### config.mk
export PLATFORM = ihp-sg13g2
export DESIGN_NAME = fact_cu
export DESIGN_NICKNAME = d
export VERILOG_FILES = /design/src/rtl/fact_cu.sv
export SDC_FILE = /design/constraint.sdc
export NUM_CORES = 1
export LEC_CHECK = 0
export BUFFER_PORTS_ARGS = -buffer_cell sg13g2_buf_2
export CAP_MARGIN = 20
export CORE_AREA = 18 18 81 84
export DETAILED_ROUTE_END_ITERATION = 10
export DIE_AREA = 0 0 99 102
export SLEW_MARGIN = 0
export SYNTH_ARGS = -nofsm -noshare
export SYNTH_HDL_FRONTEND = slang
export SYNTH_SLANG_ARGS = --single-unit
### constraint.sdc
create_clock -name clk -period 0.85 [get_ports clk]
set_input_delay 0.255 -clock clk [delete_from_list [all_inputs] [get_ports clk]]
set_output_delay 0.255 -clock clk [all_outputs]
set_load 0.02 [all_outputs]
### src/rtl/fact_cu.sv
// fact_cu: go/done/error/busy sequencer for the factorial datapath.
// Define FACT_CU_FAST_EN to fold CHECK into MUL (N+1 cycle latency).
module fact_cu #(
   parameter bit GO_EDGE = 1'b1
) (
   input  logic clk,
   input  logic reset,
   input  logic go,
   input  logic GT_flag,
   input  logic Err,
   output logic sel1,
   output logic sel2,
   output logic reg_load,
   output logic cnt_load,
   output logic cnt_en,
   output logic done,
   output logic error,
   output logic busy
);

   typedef enum logic [2:0] {
      IDLE  = 3'd0,
      INIT  = 3'd1,
      CHECK = 3'd2,
      MUL   = 3'd3,
      DONE  = 3'd4,
      ERROR = 3'd5
   } state_t;

   state_t state;
   state_t state_nx;
   logic   go_q;
   logic   start;
   state_t launch;

   // go_q resets high so a go already asserted at reset is not an edge
   always_ff @(posedge clk) begin
      if (reset) begin
         state <= IDLE;
         go_q  <= 1'b1;
      end else begin
         state <= state_nx;
         go_q  <= go;
      end
   end

   assign start  = GO_EDGE ? (go & ~go_q) : go;
   assign launch = Err ? ERROR : INIT;

   always_comb begin
      state_nx = IDLE;
      case (state)
         IDLE:  state_nx = start ? launch : IDLE;
         DONE:  state_nx = start ? launch : DONE;
         ERROR: state_nx = start ? launch : ERROR;
`ifdef FACT_CU_FAST_EN
         INIT:  state_nx = MUL;
         MUL:   state_nx = GT_flag ? MUL : DONE;
`else
         INIT:  state_nx = CHECK;
         CHECK: state_nx = GT_flag ? MUL : DONE;
         MUL:   state_nx = CHECK;
`endif
         default: state_nx = IDLE;
      endcase
   end

   always_comb begin
      sel1     = 1'b0;
      sel2     = 1'b0;
      reg_load = 1'b0;
      cnt_load = 1'b0;
      cnt_en   = 1'b0;
      done     = 1'b0;
      error    = 1'b0;
      busy     = 1'b0;
      case (state)
         INIT: begin
            cnt_load = 1'b1;
            reg_load = 1'b1;
            busy     = 1'b1;
         end
`ifndef FACT_CU_FAST_EN
         CHECK: busy = 1'b1;
         MUL: begin
            reg_load = 1'b1;
            sel1     = 1'b1;
            cnt_en   = 1'b1;
            busy     = 1'b1;
         end
`else
         // the last MUL cycle only observes GT_flag low and must not multiply
         MUL: begin
            reg_load = GT_flag;
            sel1     = GT_flag;
            cnt_en   = GT_flag;
            busy     = 1'b1;
         end
`endif
         DONE: begin
            done = 1'b1;
            sel2 = 1'b1;
         end
         ERROR: error = 1'b1;
         default: ;
      endcase
   end

endmodule

== Word level (Yosys, flattened, before mapping) ==
Index checks and enable logic that the tools add are counted.
Cells by class
  equality and inequality tests: 5
  multiplexer cells: 12
  bitwise logic cells: 2
  reductions and logical operators: 3
Operators with widths (count)
  3-bit two-way mux: 5
  3-bit one-hot mux with 5 select lines: 1
  3-bit by 2-bit equality test with 1-bit output (second input constant): 2
  3-bit equality test (second input constant): 2
  1-bit two-way mux: 6
  3-bit by 1-bit equality test with 1-bit output (second input constant): 1
  3-bit zero test: 1
  3-bit OR reduction: 1
  2-bit OR reduction: 1
  1-bit AND: 1
  1-bit inverter: 1
Word-level totals
  flip-flop bits (word level): 4
  input port bits: 5
  output and inout port bits: 8
  word-level logic and storage cells: 24

== Logic depth before layout (Yosys ltp) ==
Gate-level depths: netlist of the first run.
  depth after elaboration: 4
  gate-level depth with buffers: 3
  mapped depth without buffers: 3

== Least setup slack after synthesis of the first run ==
No wires, ideal clock.
  kind: flip-flop to output port
  start point: register state[0]
  end point: output port sel1
  arrival: 0.749 ns
  required time: 0.595 ns
  slack: -0.154 ns
  stages on the path, launching flop included: 4
  buffers on the path: 1
  cell sequence: dfrbpq_1 -> inv_1 -> nor3_1 -> buf_1
On the way
  cells in the longest elaborated chain, start to end: 2
RTL lines
  start: declaration: line 30  | state_t state;
  start signal: assignment: line 42  | state <= state_nx;
  3-bit by 2-bit equality test with 1-bit output
  1-bit two-way mux
  end: declaration: line 11  | output logic sel1,
No other way between the ends.

== Worst setup path in the final report of the first run ==
  start point: register state[2]
  end point: output port done
On the way
  cells in the longest elaborated chain, start to end: 2
RTL lines
  3-bit equality test: line 77  | case (state)
  1-bit two-way mux: line 77
  end: declaration: line 16  | output logic done,
No other way between the ends.

==> metrics.txt, run 1 <==
# TYPE chip_impl_metric gauge
chip_impl_metric{name="first_pass_iters",unit=""} 2
chip_impl_metric{name="dieArea",unit="mm2"} 0.0101
chip_impl_info{name="mostFrequentLayoutCells",value="buf_2 (12), buf_1 (7), nor2_1 (4), tiehi (4)"} 1
chip_impl_metric{name="gp_congestion",unit=""} 0.439
chip_impl_metric{name="post_drt_via_cell_ratio",unit=""} 4.61
chip_impl_info{name="cts.root.buffer_cell",value="buf_2"} 1
chip_impl_info{name="critPathCaptureType",value="output port"} 1
chip_impl_metric{name="ys_seq_area_share",unit="%"} 45.0
chip_impl_info{name="min-delay-start",value="reset"} 1
chip_impl_metric{name="pin_count_of_the_biggest_net_entering_global_routing",unit=""} 8
chip_impl_metric{name="clockBufferDepth",unit=""} 2
chip_impl_metric{name="finalNetCount",unit=""} 62
chip_impl_metric{name="globalRouteTotalUtil",unit="%"} 1.75
chip_impl_metric{name="design.core.area",unit="mm2"} 0.00401
chip_impl_metric{name="detail-route-antenna-nets",unit=""} 0
chip_impl_metric{name="post_synth_xor_area_fraction",unit="%"} 0
chip_impl_metric{name="synth-simple-area-share",unit="%"} 34.6
chip_impl_metric{name="hold_viol_final",unit=""} 0
chip_impl_metric{name="ctsHtreeMaxLevel",unit=""} 1
chip_impl_metric{name="drv_cap",unit=""} 0
chip_impl_metric{name="postLayoutSetupSlackWorst",unit="ps"} -63.2
chip_impl_info{name="run_status",value="complete, but fails checks"} 1
chip_impl_metric{name="post-route-min-period",unit="ps"} 913
chip_impl_metric{name="detailroute.wirelength.metal4",unit="um"} 15
chip_impl_info{name="netlist.top_cell.by_area",value="dfrbpq_1"} 1
chip_impl_metric{name="p_total",unit="mW"} 0.475
chip_impl_metric{name="yosys_warnings",unit=""} 1
chip_impl_metric{name="syn_area",unit="um2"} 435
chip_impl_metric{name="antenna_cells",unit=""} 0
chip_impl_info{name="synth_comb_area_leader",value="simple AND/OR/NAND/NOR gates"} 1
chip_impl_metric{name="layout-drive-gt1-share",unit="%"} 41.1
chip_impl_metric{name="area_delta_synth_final",unit="%"} 62.5
chip_impl_metric{name="leakagePower",unit="nW"} 207
chip_impl_info{name="ys_top_cells_by_area",value="dfrbpq_1 (45%), nor2_1 (6.7%), a21oi_1 (6.3%)"} 1
chip_impl_metric{name="critical_path.n_buffers_inverters",unit=""} 1
chip_impl_metric{name="max_stage_delay",unit="ps"} 190
chip_impl_metric{name="timing.final.setup_violations",unit=""} 7
chip_impl_metric{name="height_of_the_die",unit="um"} 102
chip_impl_metric{name="synth_area_per_cell",unit="um2"} 13.6
chip_impl_metric{name="r2r.worst_path.cells",unit=""} 5
chip_impl_metric{name="worst_pin_slew",unit="ps"} 125
chip_impl_metric{name="metal3_length",unit="um"} 471
chip_impl_metric{name="buffer_ports.inserted",unit=""} 12
chip_impl_metric{name="floorplan.initialDensity",unit="%"} 10.9
chip_impl_info{name="crit_slowest_cell",value="dfrbpq_2"} 1
chip_impl_metric{name="max_freq",unit="MHz"} 1090
chip_impl_metric{name="min_path_cells",unit=""} 2
chip_impl_metric{name="number_of_max_fanout_violations_in_the_final_report",unit=""} 0
chip_impl_metric{name="detail_route.wl_per_cell",unit="um"} 20.9
chip_impl_metric{name="synth_top_area_share",unit="%"} 45.0
chip_impl_info{name="hold_removal_path_class",value="primary input to flop"} 1
chip_impl_metric{name="synth.area.mux_share",unit="%"} 0
chip_impl_metric{name="routed_length_on_metal2",unit="um"} 686
chip_impl_metric{name="globalRouteOverflowTotal",unit=""} 0
chip_impl_info{name="worst_path_dominant_cell_family",value="simple AND/OR/NAND/NOR gates"} 1
chip_impl_info{name="layout_commonest_cell",value="buf_2"} 1
chip_impl_info{name="violations",value="negative setup slack"} 1
chip_impl_metric{name="fillCellCount",unit=""} 310
chip_impl_info{name="critical_path.reg2reg.startpoint",value="state[2]"} 1
chip_impl_info{name="timing.critical_path.cells",value="nor2b_2 -> and2_2 -> buf_8"} 1
chip_impl_metric{name="drt_iter0_drc",unit=""} 34
chip_impl_metric{name="power-per-cell-area",unit="mW/mm2"} 671
chip_impl_metric{name="cp_num_cells",unit=""} 3
chip_impl_metric{name="grt_pass1_wl",unit="um"} 1710
chip_impl_metric{name="clock_latency",unit="ps"} 140
chip_impl_metric{name="pin_count",unit=""} 13
chip_impl_info{name="cts_tree",value="built"} 1
chip_impl_info{name="crit_type",value="flop to output port"} 1
chip_impl_info{name="worst_setup_path_startpoint",value="state[2]"} 1
chip_impl_metric{name="tapcell.inserted",unit=""} 0
chip_impl_metric{name="critPathMaxFanout",unit=""} 3
chip_impl_metric{name="post-dp-hpwl",unit="um"} 843
chip_impl_metric{name="routed-via-count",unit=""} 258
chip_impl_metric{name="report.final.slew_viol_count",unit=""} 0
chip_impl_metric{name="antenna_violations_before_repair",unit=""} 0
chip_impl_metric{name="cp_data_arrival_time",unit="ps"} 660
chip_impl_metric{name="die_x",unit="um"} 99
chip_impl_metric{name="placement_rows",unit=""} 17
chip_impl_metric{name="required",unit="ps"} 590
chip_impl_info{name="critical_path.startpoint_type",value="flop"} 1
chip_impl_info{name="unrepaired_setup_endpoints_after_global_routing",value="yes"} 1
chip_impl_metric{name="max_slew_margin",unit="%"} 95.0
chip_impl_metric{name="wire_length_after_detailed_routing",unit="um"} 1170
chip_impl_metric{name="post-route-period-util",unit="%"} 107
chip_impl_metric{name="synthesis.instances",unit=""} 32
chip_impl_metric{name="timing.clock.skew",unit="ps"} 0.676
chip_impl_metric{name="drt_drc_violations_left",unit=""} 0
chip_impl_metric{name="hold_buffers",unit=""} 0
chip_impl_metric{name="cts_made_buffers",unit=""} 3
chip_impl_metric{name="maximum_vdd_ir_drop",unit="mV"} 0.472
chip_impl_metric{name="synth_compound_area_share",unit="%"} 12.9
chip_impl_metric{name="setup-tns-final",unit="ps"} -287
chip_impl_metric{name="via_count_of_the_first_global_routing_pass",unit=""} 258
chip_impl_metric{name="ys_ff_latch",unit=""} 4
chip_impl_metric{name="clk_pin_slew_worst_paths",unit="ps"} 30
chip_impl_metric{name="clkSinkCount",unit=""} 4
chip_impl_metric{name="cell_variety_after_synth",unit=""} 17
synthesized netlist by cell type:
cell type and number:
dfrbpq_1 4, and2_1 3, nor4_1 1, tiehi 1, a22oi_1 1, o21ai_1 2, a21oi_1 3, nand2_1 1
or2_1 1, nor2_1 4, nand2b_1 1, nor3_1 3, buf_1 2, nand3_1 1, nor2b_1 1, nor2b_2 1
inv_1 2
area by class of cell:
| type | instances | area (um2) | share of cell area [%] |
|---|---|---|---|
| Sequential cell | 4 | 201 | 28.5 |
| Tie cell | 4 | 29.0 | 4.10 |
| Clock buffer | 4 | 34.5 | 4.87 |
| Inverter | 2 | 16.3 | 2.31 |
| Timing Repair Buffer | 19 | 210 | 29.7 |
| Multi-Input combinational cell | 23 | 216 | 30.5 |
worst reg2reg max path, stage delays in order (launching register included):
cell and delay (ps):
dfrbpq_2 180, buf_4 80, buf_1 100, nor4_1 160, nand2_1 80, o21ai_1 40
power by group:
| group | internal [mW] | switching (mW) |
|---|---|---|
| sequential | 0.263 | 0.00398 |
| combinational | 0.0383 | 0.0360 |
| clock | 0.0821 | 0.0511 |
stage by stage:
step / instance area [um2] / hold WS, ps / cells / setup WS, ps / util [%]
final: 708 / 273 / 56 / -63.2 / 17.6
after CTS: 671 / 261 / 55 / -53.5 / 16.7
after global placement: 572 / 339 / 46 / 61.0 / 14.3
after global routing: 708 / 279 / 56 / -98.9 / 17.6
after floorplan: 474 / 290 / 35 / -2.74 / -
after detailed placement: 572 / 352 / 46 / 35.4 / 14.3
metal layers:
layer / share of wire, % / GRT usage (%)
Metal5: 0 / 0
Metal4: 1.3 / 0
Metal3: 40 / 1.97
Metal2: 58 / 5.41
kinds of logic after synthesis:
| kind of cell | Yosys count |
|---|---|
| DFF | 4 |
| other | 1 |
| and+or+nand+nor | 17 |
| buffers and inverters | 4 |
| AOI/OAI and AO/OA | 6 |
registers in the layout, summed over array words and instances, names as in the netlist:
name   cells
state      3
go_q       1
repair_timing:
| item | in CTS | in global routing |
|---|---|---|
| gates resized for setup | 4 | 2 |
| setup endpoints to repair | 8 | 7 |
| setup buffers | 5 | 1 |
| pin swaps | 2 | 2 |
| cloned | 0 | 0 |
worst paths after layout:
| check | end | slack, ps |
|---|---|---|
| min reg2reg | state[0] | 370 |
| max | done | -60 |
| max reg2reg | state[2] | 80 |
| min | state[1] | 270 |
(Power assumes the default switching activity.)
==> inputs of run 2 (changes only) <==
--- a/config.mk
+++ b/config.mk
@@ -9,4 +9,5 @@
 export CAP_MARGIN = 20
 export CORE_AREA = 18 18 81 84
+export CTS_CLUSTER_DIAMETER = 80
 export DETAILED_ROUTE_END_ITERATION = 10
 export DIE_AREA = 0 0 99 102
==> constraint.sdc (replaced) <==
create_clock -name clk -period 0.85 [get_ports clk]
set_input_delay 0.1275 -clock clk [delete_from_list [all_inputs] [get_ports clk]]
set_output_delay 0.1275 -clock clk [all_outputs]
set_load 0.02 [all_outputs]
==> run 2 against run 1 <==
The flow now finishes without violations; largest cell class unchanged; clock skew is essentially flat; non-clock buffer count shrank 3; final cell count shrank 7.1%; first-iteration DRC count shrank 65%; highest routed layer unchanged; clock power shrank 11%; design area shrank 10%; via count grew 4.7%; count of clock-buffer cells in the layout shrank 1; utilization shrank 1.8 points.
==> metrics.txt, run 2 (synthesized netlist as in run 1, its figures left out) <==
# TYPE chip_impl_metric gauge
chip_impl_info{name="mostFrequentLayoutCells",value="buf_2 (16), nor2_1 (4), tiehi (4)"} 1
chip_impl_metric{name="tapcell.inserted",unit=""} 0
chip_impl_metric{name="part_of_the_power_in_the_clock_network",unit="%"} 26.4
chip_impl_info{name="hold_removal_path_class",value="primary input to flop"} 1
chip_impl_metric{name="max_freq",unit="MHz"} 1260
chip_impl_metric{name="pin_count_of_the_biggest_net_entering_global_routing",unit=""} 8
chip_impl_metric{name="clkSinkCount",unit=""} 4
chip_impl_metric{name="leakagePower",unit="nW"} 211
chip_impl_metric{name="detail-route-antenna-nets",unit=""} 0
chip_impl_metric{name="switching_share",unit="%"} 19.4
chip_impl_metric{name="ctsHtreeMaxLevel",unit=""} 1
chip_impl_metric{name="gp_congestion",unit=""} 0.436
chip_impl_metric{name="drt_drc_violations_left",unit=""} 0
chip_impl_metric{name="layout-drive-gt1-share",unit="%"} 44.2
chip_impl_metric{name="routed_length_on_metal2",unit="um"} 580
chip_impl_metric{name="hold_buffers",unit=""} 0
chip_impl_metric{name="share_of_the_core_filled_with_cells",unit="%"} 15.8
chip_impl_metric{name="number_of_flip_flops_in_the_largest_register",unit=""} 3
chip_impl_metric{name="total_switching_power",unit="mW"} 0.0863
chip_impl_metric{name="finalNetCount",unit=""} 59
chip_impl_metric{name="power-per-cell-area",unit="mW/mm2"} 701
chip_impl_metric{name="timing.clock.skew",unit="ps"} 0.495
chip_impl_metric{name="globalRouteOverflowTotal",unit=""} 0
chip_impl_metric{name="buffer_ports.inserted",unit=""} 12
chip_impl_metric{name="antenna_violations_before_repair",unit=""} 0
chip_impl_metric{name="height_of_the_die",unit="um"} 102
chip_impl_metric{name="clock_latency",unit="ps"} 140
chip_impl_metric{name="die_x",unit="um"} 99
chip_impl_metric{name="metal3_length",unit="um"} 438
chip_impl_metric{name="worst_pin_slew",unit="ps"} 154
chip_impl_metric{name="critPathMaxFanout",unit=""} 5
chip_impl_metric{name="globalRouteTotalUtil",unit="%"} 1.65
chip_impl_metric{name="critical_path.n_buffers_inverters",unit=""} 1
chip_impl_metric{name="dieArea",unit="mm2"} 0.0101
chip_impl_info{name="run_status",value="finished clean"} 1
chip_impl_metric{name="power_frac_comb",unit="%"} 13.1
chip_impl_metric{name="hold_viol_final",unit=""} 0
chip_impl_metric{name="report.final.slew_viol_count",unit=""} 0
chip_impl_info{name="cts.root.buffer_cell",value="buf_2"} 1
chip_impl_metric{name="setup-tns-final",unit="ps"} 0
chip_impl_metric{name="pin_count",unit=""} 13
chip_impl_metric{name="drv_cap",unit=""} 0
chip_impl_metric{name="cp_data_arrival_time",unit="ps"} 670
chip_impl_info{name="crit_slowest_cell",value="dfrbpq_2"} 1
chip_impl_metric{name="max_stage_delay",unit="ps"} 200
chip_impl_info{name="crit_type",value="flop to output port"} 1
chip_impl_info{name="critPathCaptureType",value="output port"} 1
chip_impl_metric{name="grt_pass1_wl",unit="um"} 1620
chip_impl_info{name="cts_tree",value="built"} 1
chip_impl_metric{name="post-route-min-period",unit="ps"} 793
chip_impl_metric{name="floorplan.initialDensity",unit="%"} 10.9
chip_impl_metric{name="sequential_power_share",unit="%"} 60.5
chip_impl_metric{name="fillCellCount",unit=""} 306
chip_impl_info{name="critical_path.startpoint_type",value="flop"} 1
chip_impl_metric{name="cts_made_buffers",unit=""} 3
chip_impl_metric{name="area_delta_synth_final",unit="%"} 45.8
chip_impl_info{name="worst_path_dominant_cell_family",value="simple AND/OR/NAND/NOR gates"} 1
chip_impl_info{name="layout_commonest_cell",value="buf_2"} 1
chip_impl_metric{name="rrSetupSlack",unit="ps"} 150
chip_impl_metric{name="first_pass_iters",unit=""} 4
chip_impl_metric{name="clk_pin_slew_worst_paths",unit="ps"} 30
chip_impl_info{name="largestRegisters",value="state (3), go_q (1)"} 1
chip_impl_metric{name="p_int",unit="mW"} 0.359
chip_impl_metric{name="timing.final.setup_violations",unit=""} 0
chip_impl_metric{name="clockBufferDepth",unit=""} 2
chip_impl_metric{name="routed-via-count",unit=""} 270
chip_impl_metric{name="final_instance_count_excl_fillers",unit=""} 52
chip_impl_metric{name="antenna_cells",unit=""} 0
chip_impl_metric{name="post-dp-hpwl",unit="um"} 827
chip_impl_metric{name="post-route-period-util",unit="%"} 93.3
chip_impl_metric{name="detailroute.wirelength.metal4",unit="um"} 16
chip_impl_info{name="timing.critical_path.cells",value="nor2b_2 -> and2_1 -> buf_2"} 1
chip_impl_info{name="top_register",value="state"} 1
chip_impl_metric{name="required",unit="ps"} 720
chip_impl_metric{name="drt_iter0_drc",unit=""} 12
chip_impl_metric{name="wire_length_after_detailed_routing",unit="um"} 1040
chip_impl_metric{name="max_slew_margin",unit="%"} 93.9
chip_impl_metric{name="place.detailed.instances",unit=""} 46
chip_impl_metric{name="placement_rows",unit=""} 17
chip_impl_metric{name="post_drt_via_cell_ratio",unit=""} 5.19
chip_impl_metric{name="number_of_max_fanout_violations_in_the_final_report",unit=""} 0
chip_impl_metric{name="design.core.area",unit="mm2"} 0.00401
chip_impl_metric{name="detail_route.wl_per_cell",unit="um"} 19.9
chip_impl_metric{name="via_count_of_the_first_global_routing_pass",unit=""} 262
chip_impl_info{name="unrepaired_setup_endpoints_after_global_routing",value="no"} 1
chip_impl_metric{name="maximum_vdd_ir_drop",unit="mV"} 2.49
## run 2: cell count changes in the layout (fill, tap and decap cells not counted), sizes merged
| cell | delta |
|---|---|
| buf | -4 |
## run 2: final timing paths
kind / startpoint / to / cells past startpoint
worst min-delay path: reset / state[1] / 2
worst max-delay path: state[2] / done / 3
worst min register to register: state[2] / state[1] / 1
worst max register to register: state[2] / state[0] / 4
## run 2: what timing repair did
action | in CTS | in global routing
pin swaps | 0 | 1
setup endpoints to repair | 1 | 7
setup buffers | 0 | 3
cloned | 0 | 0
gates resized for setup | 2 | 5
## run 2: per-layer routing
metal | share of wire [%] | vias up | global-route usage, %
Metal5 | 0 | - | 0
Metal4 | 1.5 | 0 | 0
Metal3 | 42 | 8 | 2.16
Metal2 | 56 | 118 | 4.70
Metal1 | - | 144 | -
## run 2: power groups by stage
stage,clock network [mW],registers [mW],logic [mW]
floorplan,0,0.269,0.0309
global placement,0,0.269,0.0534
detailed placement,0,0.269,0.0541
CTS,0.120,0.267,0.0551
global route,0.136,0.270,0.0653
finish,0.118,0.269,0.0582
## run 2: worst register-to-register path, stage by stage (launching register included)
cell	delay, ps
dfrbpq_2	200
nor2b_2	120
buf_1	80
a22oi_1	70
a21oi_1	100
## run 2: through the flow
stage	worst slack [ps]	instance area [um2]	power (mW)	hold slack (ps)
2_1_floorplan	51.8	464	0.300	180
3_3_place_gp	176	566	0.322	281
3_5_place_dp	136	566	0.323	288
4_1_cts	9.95	597	0.442	140
5_1_grt	0.567	635	0.471	141
6_report	56.6	635	0.445	140
## run 2: final cells by class
cell class              count  area, um2  share of cell area (%)
clock buffers               3       27.2                    4.29
inverters                   2       16.3                    2.57
multi-input cells          23        221                    34.9
flip-flops and latches      4        201                    31.7
tie cells                   4       29.0                    4.57
repair buffers             16        140                    22.0
==> inputs of run 3 (changes only) <==
- MAX_ROUTING_LAYER: not set -> Metal4
==> run 3 against run 2 <==
Via count fell by 1.9%; global-route usage rose by 0.63 points; critical path depth did not move; critical path type unchanged; wire length fell by 0.48%; sequential cell count did not move; utilization did not move; first-iteration DRC count rose by 8.3%; register-to-register slack barely moved; clock skew barely moved; largest power group unchanged.
==> metrics.txt, run 3 (synthesized netlist as in run 1, its figures left out) <==
# TYPE chip_impl_metric gauge
chip_impl_metric{name="finalNetCount",unit=""} 59
chip_impl_metric{name="number_of_max_fanout_violations_in_the_final_report",unit=""} 0
chip_impl_info{name="layout_commonest_cell",value="buf_2"} 1
chip_impl_info{name="critical_path.endpoint",value="done"} 1
chip_impl_metric{name="cp_data_arrival_time",unit="ps"} 670
chip_impl_info{name="top_register",value="state"} 1
chip_impl_info{name="worst_path_dominant_cell_family",value="simple AND/OR/NAND/NOR gates"} 1
chip_impl_metric{name="post-route-period-util",unit="%"} 93.3
chip_impl_metric{name="leakagePower",unit="nW"} 211
chip_impl_metric{name="cp_num_cells",unit=""} 3
chip_impl_metric{name="clockBufferDepth",unit=""} 2
chip_impl_metric{name="pin_count",unit=""} 13
chip_impl_info{name="mostFrequentLayoutCells",value="buf_2 (16), nor2_1 (4), tiehi (4)"} 1
chip_impl_metric{name="tapcell.inserted",unit=""} 0
chip_impl_metric{name="worst_pin_slew",unit="ps"} 153
chip_impl_metric{name="detailroute.wirelength.metal4",unit="um"} 25
chip_impl_metric{name="report.final.slew_viol_count",unit=""} 0
chip_impl_metric{name="ctsHtreeMaxLevel",unit=""} 1
chip_impl_metric{name="post-dp-hpwl",unit="um"} 827
chip_impl_info{name="largestRegisters",value="state (3), go_q (1)"} 1
chip_impl_metric{name="rrSetupSlack",unit="ps"} 150
chip_impl_metric{name="detail-route-antenna-nets",unit=""} 0
chip_impl_metric{name="max_slew_margin",unit="%"} 93.9
chip_impl_info{name="unrepaired_setup_endpoints_after_global_routing",value="no"} 1
chip_impl_metric{name="drv_cap",unit=""} 0
chip_impl_metric{name="post-route-min-period",unit="ps"} 793
chip_impl_metric{name="detail_route.wl_per_cell",unit="um"} 19.8
chip_impl_metric{name="design.core.area",unit="mm2"} 0.00401
chip_impl_metric{name="clk_pin_slew_worst_paths",unit="ps"} 30
chip_impl_metric{name="hold_viol_final",unit=""} 0
chip_impl_metric{name="r2r.worst_path.cells",unit=""} 4
chip_impl_metric{name="timing.clock.skew",unit="ps"} 0.557
chip_impl_metric{name="p_total",unit="mW"} 0.446
chip_impl_info{name="r2r-end",value="state[0]"} 1
chip_impl_info{name="worst_setup_path_startpoint",value="state[2]"} 1
chip_impl_metric{name="critPathMaxFanout",unit=""} 5
chip_impl_info{name="critical_path.reg2reg.startpoint",value="state[2]"} 1
chip_impl_info{name="crit_slowest_cell",value="dfrbpq_2"} 1
chip_impl_metric{name="height_of_the_die",unit="um"} 102
chip_impl_info{name="critical_path.startpoint_type",value="flop"} 1
chip_impl_metric{name="post_drt_via_cell_ratio",unit=""} 5.10
chip_impl_metric{name="layout-drive-gt1-share",unit="%"} 44.2
chip_impl_metric{name="wire_length_after_detailed_routing",unit="um"} 1030
chip_impl_metric{name="clock_latency",unit="ps"} 140
chip_impl_metric{name="clkSinkCount",unit=""} 4
chip_impl_metric{name="placement_rows",unit=""} 17
chip_impl_metric{name="routed_length_on_metal2",unit="um"} 572
chip_impl_metric{name="buffer_ports.inserted",unit=""} 12
chip_impl_metric{name="critical_path.n_buffers_inverters",unit=""} 1
chip_impl_metric{name="antenna_violations_before_repair",unit=""} 0
chip_impl_metric{name="first_pass_iters",unit=""} 4
chip_impl_metric{name="power-per-cell-area",unit="mW/mm2"} 702
chip_impl_metric{name="grt_pass1_wl",unit="um"} 1630
chip_impl_info{name="run_status",value="finished clean"} 1
chip_impl_metric{name="required",unit="ps"} 720
chip_impl_metric{name="gp_congestion",unit=""} 0.533
chip_impl_info{name="critPathCaptureType",value="output port"} 1
chip_impl_metric{name="routed-via-count",unit=""} 265
chip_impl_metric{name="globalRouteTotalUtil",unit="%"} 2.28
chip_impl_metric{name="via_count_of_the_first_global_routing_pass",unit=""} 262
chip_impl_metric{name="cts_made_buffers",unit=""} 3
chip_impl_metric{name="timing.final.setup_violations",unit=""} 0
chip_impl_metric{name="number_of_flip_flops_in_the_largest_register",unit=""} 3
chip_impl_info{name="cts.root.buffer_cell",value="buf_2"} 1
chip_impl_metric{name="pin_count_of_the_biggest_net_entering_global_routing",unit=""} 8
chip_impl_metric{name="maximum_vdd_ir_drop",unit="mV"} 2.50
chip_impl_metric{name="globalRouteOverflowTotal",unit=""} 0
chip_impl_metric{name="drt_iter0_drc",unit=""} 13
chip_impl_metric{name="max_freq",unit="MHz"} 1260
chip_impl_metric{name="floorplan.initialDensity",unit="%"} 10.9
chip_impl_info{name="cts_tree",value="built"} 1
chip_impl_metric{name="fillCellCount",unit=""} 306
chip_impl_metric{name="drt_drc_violations_left",unit=""} 0
chip_impl_metric{name="antenna_cells",unit=""} 0
chip_impl_metric{name="setup-tns-final",unit="ps"} 0
chip_impl_info{name="timing.critical_path.cells",value="nor2b_2 -> and2_1 -> buf_2"} 1
chip_impl_metric{name="dieArea",unit="mm2"} 0.0101
chip_impl_info{name="crit_type",value="flop to output port"} 1
chip_impl_metric{name="metal3_length",unit="um"} 432
chip_impl_info{name="hold_removal_path_class",value="primary input to flop"} 1
chip_impl_metric{name="area_delta_synth_final",unit="%"} 45.8
chip_impl_metric{name="max_stage_delay",unit="ps"} 200
chip_impl_metric{name="die_x",unit="um"} 99
-- run 3: where the power goes --
group	internal [mW]	switching (mW)
Combinational	0.0264	0.0318
Sequential	0.264	0.00570
Clock	0.0688	0.0492
Total	0.359	0.0868
-- run 3: worst min path at each step --
stage,startpoint,end,cells after the start
global route,reset,state[1],2
finish,reset,state[1],2
detailed placement,reset,state[0],2
CTS,reset,state[1],2
floorplan,reset,state[0],1
global placement,reset,state[0],2
-- run 3: through the flow --
step           util, %  hold WS [ps]  instance area, um2  instances  worst slack, ps
5_1_grt           15.8           141                 635         52            0.599
6_report          15.8           140                 635         52             56.7
4_1_cts           14.9           140                 597         49             9.95
2_1_floorplan        -           180                 464         35             51.8
3_5_place_dp      14.1           288                 566         46              136
3_3_place_gp      14.1           281                 566         46              176
-- run 3: timing repair --
item	CTS	global route
pin swaps	0	1
setup buffers	0	3
hold buffers	0	0
resized for setup	2	5
setup endpoints to repair	1	7
-- run 3: metal layers --
layer	GRT usage, %	part of all wire, %	up-vias
Metal1	-	-	144
Metal2	4.70	56	113
Metal3	2.16	42	8
Metal4	0	2.4	0
Metal5	-	0	-
-- run 3: area by class of cell --
type	instances	area, um2	area share [%]
timing repair buffer	16	140	22.0
inverter	2	16.3	2.57
tie	4	29.0	4.57
sequential	4	201	31.7
clock buffer	3	27.2	4.29
multi-input combinational	23	221	34.9
